The PDK used here is IHP SG13G2 with a modified .lib file: the timing, capacitance and power values were changed, while the .lef, .gds and wire RC files are unchanged. All results below are for the modified .lib, and differ from what the original PDK gives.

$ cat config.mk
export PLATFORM = ihp-sg13g2
export DESIGN_NAME = sys_ctrl_cmd_decoder
export DESIGN_NICKNAME = d
export VERILOG_FILES = /design/src/rtl/sys_ctrl_cmd_decoder.sv
export SDC_FILE = /design/constraint.sdc
export NUM_CORES = 1
export LEC_CHECK = 0
export BUFFER_PORTS_ARGS = -buffer_cell sg13g2_buf_2
export CORE_MARGIN = 20
export CORE_UTILIZATION = 50
export DETAILED_ROUTE_END_ITERATION = 8
export HOLD_SLACK_MARGIN = 0.06
export LIB_FILES = /design/modified/sg13g2_stdcell_typ_1p20V_25C.lib
export MAX_ROUTING_LAYER = Metal4
export PLACE_DENSITY_LB_ADDON = 0.2
export SLEW_MARGIN = 20
export SYNTH_ARGS = -nofsm -noshare
export SYNTH_HDL_FRONTEND = slang
export SYNTH_SLANG_ARGS = --single-unit
export TNS_END_PERCENT = 5
$ cat constraint.sdc
create_clock -name CLK -period 1.75 [get_ports CLK]
set_input_delay 0.35 -clock CLK [delete_from_list [all_inputs] [get_ports CLK]]
set_output_delay 0.35 -clock CLK [all_outputs]
set_load 0.01 [all_outputs]
$ cat src/rtl/sys_ctrl_cmd_decoder.sv
// rtl/sys_ctrl_cmd_decoder.sv - decodes RX command frames into register-file/ALU transactions and returns result bytes
module sys_ctrl_cmd_decoder #(
    parameter int DATA_WIDTH    = 8,
    parameter int ADDR_WIDTH    = 4,
    parameter int FUN_WIDTH     = 4,
    parameter int ALU_OUT_WIDTH = 16,
    parameter int TIMEOUT       = 255
) (
    input  logic                     CLK,
    input  logic                     RST,
    input  logic [DATA_WIDTH-1:0]    RX_P_DATA,
    input  logic                     RX_D_VLD,
    input  logic [DATA_WIDTH-1:0]    RF_RD_DATA,
    input  logic                     RF_RD_VLD,
    input  logic [ALU_OUT_WIDTH-1:0] ALU_OUT,
    input  logic                     ALU_OUT_VLD,
    input  logic                     TX_FIFO_FULL,
    output logic                     RF_WR_EN,
    output logic                     RF_RD_EN,
    output logic [ADDR_WIDTH-1:0]    RF_ADDR,
    output logic [DATA_WIDTH-1:0]    RF_WR_DATA,
    output logic                     ALU_EN,
    output logic [FUN_WIDTH-1:0]     ALU_FUN,
    output logic                     CLK_GATE_EN,
    output logic [DATA_WIDTH-1:0]    TX_P_DATA,
    output logic                     TX_D_VLD,
    output logic                     CMD_ERR
);
    localparam int CNT_W = $clog2(TIMEOUT + 1);
    localparam logic [CNT_W-1:0] CNT_LAST = CNT_W'(TIMEOUT - 1);
    localparam logic [DATA_WIDTH-1:0] CMD_WR     = DATA_WIDTH'('hAA);
    localparam logic [DATA_WIDTH-1:0] CMD_RD     = DATA_WIDTH'('hBB);
    localparam logic [DATA_WIDTH-1:0] CMD_ALU_OP = DATA_WIDTH'('hCC);
    localparam logic [DATA_WIDTH-1:0] CMD_ALU_NO = DATA_WIDTH'('hDD);

    typedef enum logic [3:0] {
        IDLE, WR_ADDR, WR_DATA, RD_ADDR, RD_WAIT, OP_A, OP_B,
        ALU_FUN_S, ALU_WAIT, TX_RD, TX_LO, TX_HI
    } state_t;

    state_t                   state, state_nxt;
    logic [CNT_W-1:0]         cnt, cnt_nxt;
    logic [ADDR_WIDTH-1:0]    addr_q, addr_nxt;
    logic [DATA_WIDTH-1:0]    rd_q, rd_nxt;
    logic [ALU_OUT_WIDTH-1:0] res_q, res_nxt;
    logic                     wr_en_nxt, rd_en_nxt, alu_en_nxt, gate_nxt, tx_vld_nxt, err_nxt;
    logic [ADDR_WIDTH-1:0]    rf_addr_nxt;
    logic [DATA_WIDTH-1:0]    wr_data_nxt, tx_data_nxt;
    logic [FUN_WIDTH-1:0]     fun_nxt;
    logic                     expired;

    assign expired = (cnt == CNT_LAST);

    always_ff @(posedge CLK) begin
        if (RST) begin
            state       <= IDLE;
            cnt         <= '0;
            addr_q      <= '0;
            rd_q        <= '0;
            res_q       <= '0;
            RF_WR_EN    <= 1'b0;
            RF_RD_EN    <= 1'b0;
            RF_ADDR     <= '0;
            RF_WR_DATA  <= '0;
            ALU_EN      <= 1'b0;
            ALU_FUN     <= '0;
            CLK_GATE_EN <= 1'b0;
            TX_P_DATA   <= '0;
            TX_D_VLD    <= 1'b0;
            CMD_ERR     <= 1'b0;
        end else begin
            state       <= state_nxt;
            cnt         <= cnt_nxt;
            addr_q      <= addr_nxt;
            rd_q        <= rd_nxt;
            res_q       <= res_nxt;
            RF_WR_EN    <= wr_en_nxt;
            RF_RD_EN    <= rd_en_nxt;
            RF_ADDR     <= rf_addr_nxt;
            RF_WR_DATA  <= wr_data_nxt;
            ALU_EN      <= alu_en_nxt;
            ALU_FUN     <= fun_nxt;
            CLK_GATE_EN <= gate_nxt;
            TX_P_DATA   <= tx_data_nxt;
            TX_D_VLD    <= tx_vld_nxt;
            CMD_ERR     <= err_nxt;
        end
    end

    always_comb begin
        state_nxt   = state;
        cnt_nxt     = (cnt == '1) ? cnt : cnt + 1'b1;
        addr_nxt    = addr_q;
        rd_nxt      = rd_q;
        res_nxt     = res_q;
        wr_en_nxt   = 1'b0;
        rd_en_nxt   = 1'b0;
        tx_vld_nxt  = 1'b0;
        err_nxt     = 1'b0;
        rf_addr_nxt = RF_ADDR;
        wr_data_nxt = RF_WR_DATA;
        fun_nxt     = ALU_FUN;
        alu_en_nxt  = ALU_EN;
        gate_nxt    = CLK_GATE_EN;
        tx_data_nxt = TX_P_DATA;
        case (state)
            IDLE: if (RX_D_VLD) begin
                case (RX_P_DATA)
                    CMD_WR:     state_nxt = WR_ADDR;
                    CMD_RD:     state_nxt = RD_ADDR;
                    CMD_ALU_OP: state_nxt = OP_A;
                    CMD_ALU_NO: state_nxt = ALU_FUN_S;
                    default:    err_nxt   = 1'b1;
                endcase
            end
            WR_ADDR: if (RX_D_VLD) begin
                addr_nxt  = RX_P_DATA[ADDR_WIDTH-1:0];
                state_nxt = WR_DATA;
            end
            WR_DATA: if (RX_D_VLD) begin
                rf_addr_nxt = addr_q;
                wr_data_nxt = RX_P_DATA;
                wr_en_nxt   = 1'b1;
                state_nxt   = IDLE;
            end
            RD_ADDR: if (RX_D_VLD) begin
                rf_addr_nxt = RX_P_DATA[ADDR_WIDTH-1:0];
                rd_en_nxt   = 1'b1;
                cnt_nxt     = '0;
                state_nxt   = RD_WAIT;
            end
            RD_WAIT: begin
                err_nxt = RX_D_VLD;
                if (RF_RD_VLD) begin
                    rd_nxt    = RF_RD_DATA;
                    state_nxt = TX_RD;
                end else if (expired) begin
                    err_nxt   = 1'b1;
                    state_nxt = IDLE;
                end
            end
            OP_A: if (RX_D_VLD) begin
                rf_addr_nxt = '0;
                wr_data_nxt = RX_P_DATA;
                wr_en_nxt   = 1'b1;
                state_nxt   = OP_B;
            end
            OP_B: if (RX_D_VLD) begin
                rf_addr_nxt = ADDR_WIDTH'(1);
                wr_data_nxt = RX_P_DATA;
                wr_en_nxt   = 1'b1;
                state_nxt   = ALU_FUN_S;
            end
            ALU_FUN_S: if (RX_D_VLD) begin
                fun_nxt    = RX_P_DATA[FUN_WIDTH-1:0];
                alu_en_nxt = 1'b1;
                gate_nxt   = 1'b1;
                cnt_nxt    = '0;
                state_nxt  = ALU_WAIT;
            end
            ALU_WAIT: begin
                // The enables stay high through the cycle the result is sampled
                err_nxt = RX_D_VLD;
                if (ALU_OUT_VLD) begin
                    res_nxt    = ALU_OUT;
                    alu_en_nxt = 1'b0;
                    gate_nxt   = 1'b0;
                    state_nxt  = TX_LO;
                end else if (expired) begin
                    err_nxt    = 1'b1;
                    alu_en_nxt = 1'b0;
                    gate_nxt   = 1'b0;
                    state_nxt  = IDLE;
                end
            end
            TX_RD: begin
                err_nxt = RX_D_VLD;
                if (!TX_FIFO_FULL) begin
                    tx_data_nxt = rd_q;
                    tx_vld_nxt  = 1'b1;
                    state_nxt   = IDLE;
                end
            end
            TX_LO: begin
                err_nxt = RX_D_VLD;
                if (!TX_FIFO_FULL) begin
                    tx_data_nxt = res_q[DATA_WIDTH-1:0];
                    tx_vld_nxt  = 1'b1;
                    state_nxt   = TX_HI;
                end
            end
            TX_HI: begin
                err_nxt = RX_D_VLD;
                if (!TX_FIFO_FULL) begin
                    tx_data_nxt = res_q[ALU_OUT_WIDTH-1 -: DATA_WIDTH];
                    tx_vld_nxt  = 1'b1;
                    state_nxt   = IDLE;
                end
            end
            default: state_nxt = IDLE;
        endcase
    end
endmodule

$ cat ihp-sg13g2_excerpts/config.mk
# Excerpt of ihp-sg13g2/config.mk
# The design's config.mk overrides what is set with ?=.
export DONT_USE_CELLS += \
sg13g2_lgcp_1 \
sg13g2_sighold \
sg13g2_slgcp_1 \
sg13g2_dfrbp_2
export IO_PLACER_V ?= Metal2
export IO_PLACER_H ?= Metal3
export MIN_ROUTING_LAYER    ?= Metal2
export MAX_ROUTING_LAYER    ?= Metal5
$ cat ihp-sg13g2_excerpts/tech.lef
# Excerpt of ihp-sg13g2/lef/sg13g2_tech.lef
LAYER Metal2
  TYPE ROUTING ;
  DIRECTION VERTICAL ;
  PITCH 0.48 ;
  WIDTH 0.20 ;
END Metal2
LAYER Metal3
  TYPE ROUTING ;
  DIRECTION HORIZONTAL ;
  PITCH 0.42 ;
  WIDTH 0.20 ;
END Metal3
LAYER Metal4
  TYPE ROUTING ;
  DIRECTION VERTICAL ;
  PITCH 0.48 ;
  WIDTH 0.20 ;
END Metal4
LAYER Metal5
  TYPE ROUTING ;
  DIRECTION HORIZONTAL ;
  PITCH 0.42 ;
  WIDTH 0.20 ;
END Metal5
# Excerpt of ihp-sg13g2/lef/sg13g2_stdcell.lef
SITE CoreSite
  CLASS CORE ;
  SIZE 0.48 BY 3.78 ;
END CoreSite
$ cat ihp-sg13g2_excerpts/setRC.tcl
# Excerpt of ihp-sg13g2/setRC.tcl
# Resistance in kohm and capacitance in pF, per um of wire. Final timing uses extracted values instead.
set_layer_rc -layer Metal2 -resistance 2.53519E-03 -capacitance 1.69121E-04
set_layer_rc -layer Metal3 -resistance 1.54329E-03 -capacitance 1.82832E-04
set_layer_rc -layer Metal4 -resistance 6.31424E-04 -capacitance 1.66454E-04
set_layer_rc -layer Metal5 -resistance 6.84051E-04 -capacitance 8.57431E-05
set_wire_rc -signal -resistance 2.07259E-03 -capacitance 1.73072E-04
set_wire_rc -clock -resistance 2.48603E-03 -capacitance 1.44812E-04
$ cat ihp-sg13g2_excerpts/modified/cells.lib
/* Modified .lib (not the original IHP SG13G2 values) */
/* Excerpt of the modified library that the flow read. It holds, for a selection of cell families,
   the type with the most instances after synthesis of the first run. Some cells of the worst setup
   path after synthesis of the first run are included. Some of that path's arcs have their delay
   table, with only the index points near the path's slews and loads. Further tables are examples,
   with their first few index points only. Everything else is left out. */
/* /design/modified/sg13g2_stdcell_typ_1p20V_25C.lib (modified) */
library (sg13g2_stdcell_typ_1p20V_25C) {
  delay_model : table_lookup;
  capacitive_load_unit (1,pf);
  leakage_power_unit : "1pW";
  time_unit : "1ns";
  voltage_unit : "1V";
  nom_voltage : 1.2;
  power_lut_template (POWER_7x7ds1) {
    variable_1 : input_transition_time;
    variable_2 : total_output_net_capacitance;
  }
  lu_table_template (TIMING_DELAY_7x7ds1) {
    variable_1 : input_net_transition;
    variable_2 : total_output_net_capacitance;
  }
  power_lut_template (passive_POWER_7x1ds1) {
    variable_1 : input_transition_time;
  }
  cell (sg13g2_a21oi_1) {
    area : 9.072;
    cell_leakage_power : 119.056;
    pin (Y) {
      direction : "output";
      function : "!((A1*A2)+B1)";
      max_capacitance : 0.3;
      timing () {
        related_pin : "A1";
        timing_sense : negative_unate;
        timing_type : combinational;
        cell_rise (TIMING_DELAY_7x7ds1) {
          index_1 ("0.0186, 0.0966, 0.174");
          index_2 ("0.001, 0.0234");
          values ( \
            "0.0492557, 0.187638", \
            "0.0762802, 0.22172", \
            "0.0910734, 0.250375" \
          );
        }
      }
      internal_power () {
        related_pin : "B1";
        rise_power (POWER_7x7ds1) {
          index_1 ("0.0186, 0.0966, 0.174");
          index_2 ("0.001, 0.0234, 0.039");
          values ( \
            "0.00189611, 0.00227442, 0.00223953", \
            "0.00184585, 0.00206401, 0.00210462", \
            "0.00197606, 0.00199928, 0.00204959" \
          );
        }
      }
    }
    pin (A1) {
      direction : "input";
      capacitance : 0.0022303;
    }
    pin (A2) {
      direction : "input";
      capacitance : 0.00225662;
    }
    pin (B1) {
      direction : "input";
      capacitance : 0.00212993;
    }
  }
  cell (sg13g2_and2_1) {
    area : 9.072;
    pin (X) {
      direction : "output";
      function : "(A*B)";
      max_capacitance : 0.3;
      timing () {
        related_pin : "B";
        timing_sense : positive_unate;
        timing_type : combinational;
        cell_rise (TIMING_DELAY_7x7ds1) {
          index_1 ("0.174, 0.3294");
          index_2 ("0.001, 0.0234");
          values ( \
            "0.152346, 0.240176", \
            "0.190047, 0.281006" \
          );
        }
      }
    }
    pin (A) {
      direction : "input";
      capacitance : 0.00231373;
    }
    pin (B) {
      direction : "input";
      capacitance : 0.00230787;
    }
  }
  cell (sg13g2_and3_1) {
    area : 12.7008;
    cell_leakage_power : 162.795;
    pin (X) {
      direction : "output";
      function : "(A*B*C)";
      max_capacitance : 0.3;
    }
    pin (A) {
      direction : "input";
      capacitance : 0.00230751;
    }
    pin (B) {
      direction : "input";
      capacitance : 0.00228811;
    }
    pin (C) {
      direction : "input";
      capacitance : 0.00229546;
    }
  }
  cell (sg13g2_buf_2) {
    area : 9.072;
    pin (X) {
      direction : "output";
      function : "A";
      max_capacitance : 0.6;
      timing () {
        related_pin : "A";
        timing_sense : positive_unate;
        timing_type : combinational;
        cell_rise (TIMING_DELAY_7x7ds1) {
          index_1 ("0.0186, 0.0966, 0.174");
          index_2 ("0.001, 0.0468");
          values ( \
            "0.0869059, 0.195613", \
            "0.144938, 0.255321", \
            "0.182486, 0.295165" \
          );
        }
      }
    }
    pin (A) {
      direction : "input";
      capacitance : 0.00193825;
    }
  }
  cell (sg13g2_buf_4) {
    area : 14.5152;
    cell_leakage_power : 320.486;
    pin (X) {
      direction : "output";
      function : "A";
      max_capacitance : 1.2;
    }
    pin (A) {
      direction : "input";
      capacitance : 0.00273959;
    }
  }
  cell (sg13g2_dfrbpq_1) {
    area : 48.9888;
    cell_leakage_power : 357.361;
    pin (Q) {
      direction : "output";
      function : "IQ";
      max_capacitance : 0.3;
      timing () {
        related_pin : "CLK";
        timing_sense : non_unate;
        timing_type : rising_edge;
        cell_rise (TIMING_DELAY_7x7ds1) {
          index_1 ("0.0186, 0.0966");
          index_2 ("0.001, 0.0234");
          values ( \
            "0.278235, 0.39437", \
            "0.345112, 0.46227" \
          );
        }
      }
    }
    pin (CLK) {
      direction : "input";
      capacitance : 0.0026035;
      internal_power () {
        rise_power (passive_POWER_7x1ds1) {
          index_1 ("0.0186, 0.0966, 0.174");
          values ( \
            "0.00718042, 0.00692933, 0.00694648" \
          );
        }
      }
    }
    pin (D) {
      direction : "input";
      capacitance : 0.00133444;
    }
    pin (RESET_B) {
      direction : "input";
      capacitance : 0.00478146;
    }
    ff (IQ,IQN) {
      clear : "RESET_B'";
      clocked_on : "CLK";
      next_state : "D";
    }
  }
  cell (sg13g2_inv_1) {
    area : 5.4432;
    cell_leakage_power : 88.8345;
    pin (Y) {
      direction : "output";
      function : "!(A)";
      max_capacitance : 0.3;
    }
    pin (A) {
      direction : "input";
      capacitance : 0.00200722;
    }
  }
  cell (sg13g2_inv_2) {
    area : 7.2576;
    pin (Y) {
      direction : "output";
      function : "!(A)";
      max_capacitance : 0.6;
      timing () {
        related_pin : "A";
        timing_sense : negative_unate;
        timing_type : combinational;
        cell_fall (TIMING_DELAY_7x7ds1) {
          index_1 ("0.0186, 0.0966, 0.174");
          index_2 ("0.001, 0.0468");
          values ( \
            "0.0252621, 0.104634", \
            "0.0499584, 0.171184", \
            "0.0627248, 0.220737" \
          );
        }
      }
    }
    pin (A) {
      direction : "input";
      capacitance : 0.00397242;
    }
  }
  cell (sg13g2_mux2_1) {
    area : 18.144;
    cell_leakage_power : 275.9;
    pin (X) {
      direction : "output";
      function : "(!S*A0)+(S*A1)";
      max_capacitance : 0.3;
      timing () {
        related_pin : "A0";
        timing_sense : positive_unate;
        timing_type : combinational;
        cell_rise (TIMING_DELAY_7x7ds1) {
          index_1 ("0.0186, 0.0966, 0.174");
          index_2 ("0.001, 0.0234");
          values ( \
            "0.099536, 0.188509", \
            "0.144279, 0.233672", \
            "0.174726, 0.265244" \
          );
        }
      }
    }
    pin (A0) {
      direction : "input";
      capacitance : 0.00208541;
    }
    pin (A1) {
      direction : "input";
      capacitance : 0.00216346;
    }
    pin (S) {
      direction : "input";
      capacitance : 0.00378773;
    }
  }
  cell (sg13g2_nand2_1) {
    area : 7.2576;
    cell_leakage_power : 57.6844;
    pin (Y) {
      direction : "output";
      function : "!(A*B)";
      max_capacitance : 0.3;
      timing () {
        related_pin : "B";
        timing_sense : negative_unate;
        timing_type : combinational;
        cell_fall (TIMING_DELAY_7x7ds1) {
          index_1 ("0.0186, 0.0966");
          index_2 ("0.001, 0.0234");
          values ( \
            "0.0673169, 0.246096", \
            "0.114613, 0.316915" \
          );
        }
      }
      internal_power () {
        related_pin : "B";
        rise_power (POWER_7x7ds1) {
          index_1 ("0.0186, 0.0966");
          index_2 ("0.001, 0.0234");
          values ( \
            "0.00138107, 0.00148553", \
            "0.00127306, 0.00138915" \
          );
        }
      }
    }
    pin (A) {
      direction : "input";
      capacitance : 0.00219331;
    }
    pin (B) {
      direction : "input";
      capacitance : 0.00226337;
    }
  }
  cell (sg13g2_nor2b_1) {
    area : 9.072;
    cell_leakage_power : 112.022;
    pin (Y) {
      direction : "output";
      function : "!(A+!B_N)";
      max_capacitance : 0.3;
    }
    pin (A) {
      direction : "input";
      capacitance : 0.00277731;
    }
    pin (B_N) {
      direction : "input";
      capacitance : 0.00215263;
    }
  }
  cell (sg13g2_nor4_1) {
    area : 10.8864;
    pin (Y) {
      direction : "output";
      function : "!(A+B+C+D)";
      max_capacitance : 0.3;
      timing () {
        related_pin : "A";
        timing_sense : negative_unate;
        timing_type : combinational;
        cell_rise (TIMING_DELAY_7x7ds1) {
          index_1 ("0.0186, 0.0966");
          index_2 ("0.001, 0.0234");
          values ( \
            "0.152948, 0.505035", \
            "0.186333, 0.539448" \
          );
        }
      }
    }
    pin (A) {
      direction : "input";
      capacitance : 0.00283741;
    }
    pin (B) {
      direction : "input";
      capacitance : 0.00285285;
    }
    pin (C) {
      direction : "input";
      capacitance : 0.00282371;
    }
    pin (D) {
      direction : "input";
      capacitance : 0.00269096;
    }
  }
  cell (sg13g2_o21ai_1) {
    area : 9.072;
    cell_leakage_power : 127.906;
    pin (Y) {
      direction : "output";
      function : "!((A1+A2)*B1)";
      max_capacitance : 0.3;
      timing () {
        related_pin : "A1";
        timing_sense : negative_unate;
        timing_type : combinational;
        cell_rise (TIMING_DELAY_7x7ds1) {
          index_1 ("0.0186, 0.0966, 0.174");
          index_2 ("0.001, 0.0234, 0.039");
          values ( \
            "0.121652, 0.407001, 0.602391", \
            "0.173534, 0.465978, 0.661883", \
            "0.207269, 0.516452, 0.713074" \
          );
        }
      }
    }
    pin (A1) {
      direction : "input";
      capacitance : 0.00249495;
    }
    pin (A2) {
      direction : "input";
      capacitance : 0.00247204;
    }
    pin (B1) {
      direction : "input";
      capacitance : 0.00237513;
    }
  }
  cell (sg13g2_or2_1) {
    area : 9.072;
    cell_leakage_power : 163.151;
    pin (X) {
      direction : "output";
      function : "(A+B)";
      max_capacitance : 0.3;
      timing () {
        related_pin : "A";
        timing_sense : positive_unate;
        timing_type : combinational;
        cell_rise (TIMING_DELAY_7x7ds1) {
          index_1 ("0.0186, 0.0966");
          index_2 ("0.001, 0.0234, 0.039");
          values ( \
            "0.0755314, 0.163937, 0.222137", \
            "0.125331, 0.214438, 0.272709" \
          );
        }
      }
    }
    pin (A) {
      direction : "input";
      capacitance : 0.00172812;
    }
    pin (B) {
      direction : "input";
      capacitance : 0.00160798;
    }
  }
  cell (sg13g2_tiehi) {
    area : 7.2576;
    cell_leakage_power : 47.0335;
    pin (L_HI) {
      direction : "output";
      function : "1";
    }
  }
  cell (sg13g2_xnor2_1) {
    area : 14.5152;
    cell_leakage_power : 245.406;
    pin (Y) {
      direction : "output";
      function : "!(A^B)";
      max_capacitance : 0.3;
      timing () {
        related_pin : "A";
        timing_sense : non_unate;
        timing_type : combinational;
        cell_rise (TIMING_DELAY_7x7ds1) {
          index_1 ("0.0186, 0.0966");
          index_2 ("0.001, 0.0234, 0.039");
          values ( \
            "0.0913854, 0.313177, 0.464263", \
            "0.137656, 0.367219, 0.518917" \
          );
        }
      }
    }
    pin (A) {
      direction : "input";
      capacitance : 0.00511583;
    }
    pin (B) {
      direction : "input";
      capacitance : 0.00463036;
    }
  }
}
# results with the modified .lib
# [Word-level counts from Yosys, hierarchy flattened]
# Index checks and enable logic that the tools add are counted.
[word_totals] reg_bits=69
[classes] n_addsub=1 n_mux=37 reduce_logical=21 n_eq_ne=30 bitwise=3
[ops] op="$mux 4" n=15
[ops] op="$eq 8x8->1 const B" n=6
[ops] op="$mux 8" n=6
[ops] op="$pmux 4 s11" n=1
[ops] op="$pmux 4 s4" n=2
[ops] op="$pmux 8 s3" n=1
[ops] op="$ne 2x2->1 const B" n=11
[ops] op="$eq 4x3->1 const B" n=4
[ops] op="$eq 4x4->1 const B" n=4
[ops] op="$mux 1" n=10
[ops] op="$reduce_and 10->1" n=1
[ops] op="$reduce_and 2->1" n=5
[ops] op="$reduce_or 2->1" n=5
[ops] op="$add 8x1->8 const B" n=1
[ops] op="$eq 4x2->1 const B" n=2
[ops] op="$reduce_or 3->1" n=2
[ops] op="$ne 5x1->1 const B" n=1
[ops] op="$reduce_and 5->1" n=1
[ops] op="$eq 4x1->1 const B" n=1
[ops] op="$logic_not 4->1" n=1
[ops] op="$pmux 1 s4" n=1
[ops] op="$reduce_and 4->1" n=1
[ops] op="$reduce_bool 4->1" n=1
[ops] op="$reduce_or 4->1" n=1
[ops] op="other kinds (6)" n=8

# [Logic depth before layout (Yosys ltp)]
# Gate-level depths: netlist of the first run.
[depth] word_depth=5 mapped_depth=7 ltp_nobuf=5

# [Least setup slack after synthesis of the first run]
# Ideal clock, no wire load.
[synth_path] kind="flip-flop to flip-flop" from="register state[3]" to="register res_q[10]" path_buffers=2 arrival_ns=1.350 stages_incl_launch_ff=8 setup_slack_ns=0.172 setup_time_ns=0.228 cell_sequence="dfrbpq_1 > inv_2 > nor4_1 > and2_1 > buf_2 > buf_8 > nand2_1 > a21oi_1"
[synth_via] elab_chain_cells=2
[synth_rtl] item="start, declared" line_no="41" source="state_t state, state_nxt;"
[synth_rtl] item="start signal, assigned" line_no="72" source="state <= state_nxt;"
[synth_rtl] item="$eq 4x4->1" line_no="106" source="case (state)"
[synth_rtl] item="$reduce_and 2->1 (no source line)"
[synth_rtl] item="end signal, assigned" line_no="76" source="res_q <= res_nxt;"
[synth_rtl] item="end, declared" line_no="45" source="logic [ALU_OUT_WIDTH-1:0] res_q, res_nxt;"
# Every way passes these cells.
# A chain may end at the register's enable or synchronous reset.

# [Worst setup path after layout of the first run]
[layout_path] from="register state[3]" to="register state[2]"
[layout_via] elab_chain_cells=4 word_cells_on_any_way=25 cone_classes="eq/ne (21); mux (1); reduce/logical (3)"
[layout_rtl] item="$eq 4x4->1" line_no="106"
[layout_rtl] item="$reduce_or 2->1 (no source line)"
[layout_rtl] item="$ne 2x2->1 (no source line)"
[layout_rtl] item="$reduce_and 10->1 (no source line)"
# Parallel ways exist; a longest one is shown, timed or not.

# [Cells and area after synthesis of the first run, for the excerpt's cell types]
[synth_cells_by_type] lib_cell="nand2_1" n=83 total_area_um2=602.4
[synth_cells_by_type] lib_cell="dfrbpq_1" n=69 total_area_um2=3380.2
[synth_cells_by_type] lib_cell="a21oi_1" n=52 total_area_um2=471.7
[synth_cells_by_type] lib_cell="mux2_1" n=26 total_area_um2=471.7
[synth_cells_by_type] lib_cell="nor2b_1" n=25 total_area_um2=226.8
[synth_cells_by_type] lib_cell="o21ai_1" n=14 total_area_um2=127.0
[synth_cells_by_type] lib_cell="buf_4" n=8 total_area_um2=116.1
[synth_cells_by_type] lib_cell="inv_1" n=8 total_area_um2=43.5
[synth_cells_by_type] lib_cell="buf_2" n=6 total_area_um2=54.4
[synth_cells_by_type] lib_cell="xnor2_1" n=4 total_area_um2=58.1
[synth_cells_by_type] lib_cell="and3_1" n=4 total_area_um2=50.8
[synth_cells_by_type] lib_cell="nor4_1" n=3 total_area_um2=32.7
[synth_cells_by_type] lib_cell="and2_1" n=3 total_area_um2=27.2
[synth_cells_by_type] lib_cell="or2_1" n=2 total_area_um2=18.1
[synth_cells_by_type] lib_cell="inv_2" n=1 total_area_um2=7.3
[synth_cells_by_type] lib_cell="tiehi" n=1 total_area_um2=7.3
[synth_cells_by_type] lib_cell="other types (18)" n=91 total_area_um2=948.7
[synth_cells_by_type] lib_cell="all cells" n=400 total_area_um2=6644.1

# [Slew, load and delay along the worst setup path after synthesis of the first run]
# Ideal clock, no wire load.
[synth_launch] kind="flip-flop to flip-flop" launch_clk_at_ns=0.0000
[synth_path_arcs] lib_cell="dfrbpq_1" arc="CLK -> Q" edge_in_out="rise -> rise" input_slew_ns=0.0000 fanout=4 load_pF=0.0123 cell_delay_ns=0.3209
[synth_path_arcs] lib_cell="inv_2" arc="A -> Y" edge_in_out="rise -> fall" input_slew_ns=0.1080 fanout=5 load_pF=0.0146 cell_delay_ns=0.0894
[synth_path_arcs] lib_cell="nor4_1" arc="A -> Y" edge_in_out="fall -> rise" input_slew_ns=0.0632 fanout=3 load_pF=0.0093 cell_delay_ns=0.3030
[synth_path_arcs] lib_cell="and2_1" arc="B -> X" edge_in_out="rise -> rise" input_slew_ns=0.2898 fanout=1 load_pF=0.0020 cell_delay_ns=0.1843
[synth_path_arcs] lib_cell="buf_2" arc="A -> X" edge_in_out="rise -> rise" input_slew_ns=0.0372 fanout=7 load_pF=0.0206 cell_delay_ns=0.1473
[synth_path_arcs] lib_cell="buf_8" arc="A -> X" edge_in_out="rise -> rise" input_slew_ns=0.0830 fanout=10 load_pF=0.0235 cell_delay_ns=0.1488
[synth_path_arcs] lib_cell="nand2_1" arc="B -> Y" edge_in_out="rise -> fall" input_slew_ns=0.0436 fanout=1 load_pF=0.0022 cell_delay_ns=0.0929
[synth_path_arcs] lib_cell="a21oi_1" arc="A1 -> Y" edge_in_out="fall -> rise" input_slew_ns=0.0540 fanout=1 load_pF=0.0013 cell_delay_ns=0.0636
[synth_path_end] arrival_ns=1.3504 t_required_ns=1.5224 setup_slack_ns=0.1720

# results with the modified .lib
==> out/qor.yml, run 1 <==
route:
  dr.pass1.iters: 4
  detail_route.vias_per_cell: 5.32
  dr_total_vias: 3220
  ant_nets: 0
  wl_um: 13300
  routedWlPerCell_um: 21.9
  drc: 0
  drt-initial-drc-count: 160
  dr_wl_metal4_um: 243
  routed.top_layer: "Metal4"
  metal2_length_um: 7360
  wl_metal3_um: 5650
global_routing:
  grt_max_degree: 17
  grt_pass1_vias: 3325
  antenna_found_initial: 0
  grt_usage_pct: 10.7
  overflow: 0
  grt_pass1_wl_um: 20900
power:
  internal-power_mw: 2.39
  p_seq_share_pct: 48.4
  p_leak_nw: 244
  worst_ir_drop_vdd_uv: 13400
  powerDensity_nw_per_um2: 333
  sw_frac_of_total_pct: 16.6
  clock_power_share_pct: 47.6
  switchingPower_uw: 477
  power.total_mw: 2.87
  p_comb_share_pct: 4.0
floorplanning:
  tap_cells: 0
  boundaryPins: 68
  die_h_um: 155
  die_width_um: 155
  initial_core_util_pct: 52.8
  core_um2: 12600
  num_rows: 29
  die-area_um2: 24100
setup_path:
  crit_path_end: "state[2]"
  cpPeakStageDelay_ns: 0.37
  r2r.worst_path.cells: 6
  slowest_stage: "dfrbpq_2"
  reg2reg_to: "state[2]"
  cp.depth: 6
  critPathBufInv: 1
  rrSetupSlack_ns: 0.04
  cp_common_cell: "a221oi_1"
  worstPathArrival_ns: 1.96
  r2r_start: "state[3]"
  crit_family: "simple AND/OR/NAND/NOR gates"
  cp_cell_sequence: "buf_2, nor4_1, nand3_1, nor2_1, a221oi_1, a221oi_1"
  worstSetupEndpointType: "flip-flop"
  cp_max_fo: 5
  crit_start: "state[3]"
  startpoint_type: "flip-flop"
  crit_type: "flip-flop to flip-flop"
  critPathRequiredTime_ns: 2.00
finish:
  multiInputGateArea_um2: 2970
  areaGrowthSynthToFinish_pct: 29.7
  nNetsFinal: 634
  fin_cells: 605
  stdcell_area_um2: 8620
  layout-drive-gt1-share_pct: 23.1
  seq_area_um2: 3390
  fillers: 628
  utilization_pct: 68.5
  diodes: 0
sta:
  period_share_pct: 98.0
  slew_headroom_pct: 87.0
  drv_fanout: 1
  rsz0062_at_grt: "true"
  tightest_slew_ns: 0.327
  setup_violations: 0
  finalHoldViolations: 0
  min_period_ns: 1.71
  clock.fmax_mhz: 583
  fin_skew_ns: 0.00615
  timing.final.max_slew_violations: 0
logic_synthesis:
  syn_area_um2: 6640
  synth_area_per_cell_um2: 16.6
  synth_cell_types: 34
  ys_seq_area_share_pct: 50.9
  ys_warn_count: 1
  synth_seq_cells: 69
  synthCells: 400
placed_design:
  dp_cells: 574
  post_dp_cell_area_um2: 7930
  dpl.hpwl_um: 10400
  place_congestion: 0.613
  port_buffers: 67
cts:
  htreeDepth: 4
  clockBufferDepth: 2
  cts_num_sinks: 69
  tritoncts: "built"
  clk_latency_ns: 0.50
  clk_pin_slew_worst_paths_ns: 0.05
  hold_buffers: 0
  cts_buffers: 17
  cts-root-buf: "buf_4"
flow_run:
  cap_violations: 0
outcome:
  violations: "fanout limit"
  outcome: "complete, but fails checks"
worst_hold_path:
  hp-class: "input port to flip-flop"
## per-layer routing
| metal | global-route usage, % | vias to the layer above |
|---|---|---|
| Metal4 | 0 | 0 |
| Metal1 | - | 1754 |
| Metal2 | 19.8 | 1407 |
| Metal3 | 12.0 | 59 |
| Metal5 | - | - |
## cells by family after synthesis
group	share of synthesized area, %
compound gates	12.9
xor+xnor	0.874
buf+inv	5.02
flops	50.9
mux	7.10
other cells	0.109
simple gates	23.1
## registers in the layout, summed over array words and instances (netlist names)
register and cells:
CMD_ERR 1, TX_P_DATA 8, ALU_FUN 4, RF_WR_DATA 8
res_q 16, addr_q 4, cnt 8, rd_q 8
state 4, TX_D_VLD 1, RF_RD_EN 1, RF_ADDR 4
RF_WR_EN 1, CLK_GATE_EN 1
## cells in the final DEF, fill, tap and decap left out, drive strengths merged
cell,count
and4,3
nand2b,9
a221oi,6
nand4,4
nand3b,2
a21o,8
buf,161
inv,9
o21ai,14
a22oi,5
nor2,17
nand2,88
or3,2
nor3,12
and3,4
mux2,26
nor2b,27
dfrbpq,69
a21oi,53
xnor2,4
tiehi,69
nand3,5
or2,2
and2,3
nor4,3
## cells in the mapped netlist
cell	n	share of area, %
nand2_1	83	9.1
dfrbpq_1	69	51
a21oi_1	52	7.1
mux2_1	26	7.1
nor2b_1	25	3.4
nor2_1	17	1.9
o21ai_1	14	1.9
nor3_1	12	1.6
nand2b_1	9	1.2
a21o_1	8	1.5
buf_4	8	1.7
inv_1	8	0.66
buf_1	7	0.76
a221oi_1	6	1.3
buf_2	6	0.82
a22oi_1	5	0.82
nand2_2	5	0.82
nand3_1	5	0.68
and3_1	4	0.76
nand4_1	4	0.66
xnor2_1	4	0.87
and2_1	3	0.41
and4_1	3	0.66
nor4_1	3	0.49
buf_8	2	0.71
nand3b_1	2	0.38
nor2b_2	2	0.38
or2_1	2	0.27
a21oi_2	1	0.22
dlygate4sd2_1	1	0.22
inv_2	1	0.11
or3_1	1	0.19
or3_2	1	0.22
tiehi	1	0.11
## power groups by stage
stage          combinational, mW  clock [mW]  sequential [mW]
2_1_floorplan             0.0530           0             1.41
3_3_place_gp               0.106           0             1.41
3_5_place_dp               0.108           0             1.41
4_1_cts                    0.109        1.39             1.39
5_1_grt                    0.128        1.47             1.39
6_report                   0.114        1.36             1.39
## area by class of cell
type	count	area share (%)
Clock buffer	28	6.40
Inverter	9	0.589
Multi-Input combinational cell	297	34.5
Sequential cell	69	39.4
Tie cell	69	5.81
Timing Repair Buffer	133	13.3
## tightest hold or removal path, stage by stage
cell and delay, ns:
buf_2 0.09, nand2_1 0.06, a21oi_1 0.06
## worst min path at each step
stage | from | end | slack, ns | depth (start not counted)
after floorplan | cnt[7] | cnt[7] | 0.46 | 2
after global placement | res_q[0] | res_q[0] | 0.49 | 2
after detailed placement | RF_WR_DATA[0] | RF_WR_DATA[0] | 0.49 | 2
after CTS | ALU_OUT[1] | res_q[1] | 0.1 | 3
after global routing | ALU_OUT[1] | res_q[1] | 0.07 | 3
final | ALU_OUT[1] | res_q[1] | 0.12 | 3
## timing repair
item | in CTS | in global routing
resized for setup | 7 | 23
gates cloned | 0 | 0
setup buffers | 0 | 3
pin swaps | 2 | 4
endpoints found under the setup margin | 30 | 51
## per-stage QoR
| step | setup WS (ns) | TNS, ns | hold slack (ns) |
|---|---|---|---|
| 2_1_floorplan | 0.172 | 0 | 0.457 |
| 3_3_place_gp | -0.0900 | -0.253 | 0.488 |
| 3_5_place_dp | -0.116 | -0.329 | 0.493 |
| 4_1_cts | -0.00726 | -0.00726 | 0.0995 |
| 5_1_grt | -0.0697 | -0.458 | 0.0705 |
| 6_report | 0.0358 | 0 | 0.116 |
Power figures use the tool's default switching activity.
==> inputs of run 2 (changes only) <==
- ABC_CLOCK_PERIOD_IN_PS: default -> 1750
- CTS_CLUSTER_DIAMETER: default -> 50
- REMOVE_ABC_BUFFERS: default -> 1
# results with the modified .lib
==> out/qor.yml, run 2 (synthesized netlist as in run 1, its figures left out) <==
setup_path:
  critPathRequiredTime_ns: 1.99  # about the same
  crit_start: "state[0]"
  cp_max_fo: 8  # +3
  startpoint_type: "flip-flop"
  r2r_start: "state[0]"
  slowest_stage: "dfrbpq_2"
  cp_cell_sequence: "buf_4, or2_1, and3_1, nor2_2, nand2_2, a221oi_1"
  cpPeakStageDelay_ns: 0.40  # +0.03 ns
  worstSetupEndpointType: "flip-flop"
  crit_type: "flip-flop to flip-flop"
  reg2reg_to: "state[2]"
  crit_family: "simple AND/OR/NAND/NOR gates"
  rrSetupSlack_ns: 0.04  # about the same
  critPathBufInv: 1  # unchanged
  worstPathArrival_ns: 1.95  # about the same
  r2r.worst_path.cells: 6  # unchanged
cts:
  tritoncts: "built"
  clk_latency_ns: 0.49  # about the same
  clk_pin_slew_worst_paths_ns: 0.06  # about the same
  cts_buffers: 17  # unchanged
  clockBufferDepth: 2  # unchanged
  cts_num_sinks: 69  # unchanged
  cts-root-buf: "buf_4"
  htreeDepth: 4  # unchanged
route:
  dr_wl_metal4_um: 271  # +12%
  detail_route.vias_per_cell: 5.32  # about the same
  dr_total_vias: 3217  # -0.093%
  drt-initial-drc-count: 152  # -5.0%
  drc: 0  # unchanged
  dr.pass1.iters: 4  # unchanged
  routedWlPerCell_um: 21.7  # -1.1%
  metal2_length_um: 7460  # +1.3%
  wl_metal3_um: 5380  # -4.8%
  ant_nets: 0  # unchanged
  wl_um: 13100  # -1.1%
sta:
  tns_ns: 0  # unchanged
  timing.final.max_slew_violations: 0  # unchanged
  slew_headroom_pct: 85.4  # -1.6 points
  period_share_pct: 97.7  # -0.25 points
  clock.fmax_mhz: 585  # +0.26%
  drv_fanout: 1  # unchanged
  finalHoldViolations: 0  # unchanged
  tightest_slew_ns: 0.367  # +0.0402 ns
  rsz0062_at_grt: "true"
  min_period_ns: 1.71  # -0.00445 ns
  setup_ws_ns: 0.0402  # +0.00445 ns
  setup_violations: 0  # unchanged
  fin_skew_ns: 0.00653  # +0.000385 ns
power:
  p_seq_share_pct: 48.4  # about the same
  internal-power_mw: 2.39  # about the same
  p_comb_share_pct: 4.0  # about the same
  clock_power_share_pct: 47.5  # about the same
  powerDensity_nw_per_um2: 331  # -0.47%
  sw_frac_of_total_pct: 16.6  # -0.025 points
  p_leak_nw: 243  # -0.29%
  worst_ir_drop_vdd_uv: 3890  # -71%
  switchingPower_uw: 476  # -0.14%
floorplanning:
  die-area_um2: 24100  # unchanged
  tap_cells: 0  # unchanged
  num_rows: 29  # unchanged
  core_um2: 12600  # unchanged
  initial_core_util_pct: 52.8  # unchanged
  die_h_um: 155  # unchanged
  die_width_um: 155  # unchanged
  boundaryPins: 68  # unchanged
global_routing:
  overflow: 0  # unchanged
  grt_pass1_wl_um: 20700  # -0.86%
  grt_max_degree: 17  # unchanged
  antenna_found_initial: 0  # unchanged
  grt_pass1_vias: 3347  # +0.66%
  grt_usage_pct: 10.6  # -0.12 points
finish:
  mostFrequentLayoutCells: "80 x buf_2, 78 x nand2_1, 69 x tiehi"
  largest_reg_flops: 16  # unchanged
  diodes: 0  # unchanged
  top_register: "res_q"
  final_common_cell: "buf_2"
  areaGrowthSynthToFinish_pct: 30.4
  layout-drive-gt1-share_pct: 24.1  # +0.99 points
  nNetsFinal: 634  # unchanged
placed_design:
  place_ws_ns: -0.139  # -0.0229 ns
  dpl.hpwl_um: 10200  # -2.1%
  port_buffers: 67  # unchanged
  place_congestion: 0.602  # -1.9%
flow_run:
  cap_violations: 0  # unchanged
worst_hold_path:
  hp-start: "ALU_OUT[2]"
  holdPathStages: 3  # unchanged
  whs_endpoint: "res_q[2]"
  hp-class: "input port to flip-flop"
outcome:
  violations: "fanout limit"
  outcome: "complete, but fails checks"
-- run 2: cell types whose count changed in the layout (fill, tap and decap cells not counted), moves of 2 or more --
cell     delta
nand2_2     +2
nor2_1      -2
nor2b_1     +2
nor2_2      +2
buf_4       +4
nor2b_2     -2
buf_1       -4
nand2_1     -2
-- run 2: how the worst max path moves through the flow --
stage                     endpoint  slack [ns]  cells past startpoint
after CTS                 state[2]       -0.02                      6
after global routing       CMD_ERR       -0.06                      7
after global placement    state[3]       -0.08                      6
final                     state[2]        0.04                      6
after detailed placement  state[2]       -0.14                      6
after floorplan            rd_q[0]       -0.30                      4
-- run 2: layout make-up --
type                    count  area (um2)
clock buffers              28         552
repair buffers            133        1180
flip-flops and latches     69        3390
fillers                   622        3910
multi-input cells         297        2990
tie cells                  69         501
inverters                   9        50.8
-- run 2: routing by layer --
| layer | GRT usage [%] | vias to the layer above | part of all wire [%] |
|---|---|---|---|
| Metal4 | 0 | 0 | 2.1 |
| Metal3 | 11.6 | 54 | 41 |
| Metal5 | - | - | 0 |
| Metal2 | 19.9 | 1412 | 57 |
| Metal1 | - | 1751 | - |
-- run 2: power by group through the flow --
stage / logic, mW / clock network (mW) / registers [mW]
floorplan: 0.0385 / 0 / 1.41
global placement: 0.107 / 0 / 1.41
detailed placement: 0.109 / 0 / 1.41
CTS: 0.110 / 1.39 / 1.39
global route: 0.129 / 1.46 / 1.39
finish: 0.116 / 1.36 / 1.39
-- run 2: what timing repair did --
item / 4_1_cts / 5_1_grt
resized for setup: 8 / 35
pin swaps: 0 / 4
hold buffers: 0 / 0
endpoints found under the setup margin: 34 / 67
setup buffers: 0 / 6
-- run 2: tightest hold or removal path: cells and delay by family --
family                 cells  cell delay (ns)
buffers and inverters      1             0.09
AO/OA/AOI/OAI              1             0.06
AND/OR/NAND/NOR            1             0.06
-- run 2: metrics by stage --
step                      cells  utilization, %  area (um2)  hold slack, ns  total power, mW
after global placement      571            62.9        7910           0.489             1.52
after detailed placement    571            62.9        7910           0.494             1.52
after CTS                   599            67.5        8480          0.0971             2.89
after floorplan             444               -        6850           0.431             1.45
final                       605            68.9        8660           0.116             2.87
after global routing        605            68.9        8660          0.0819             2.98
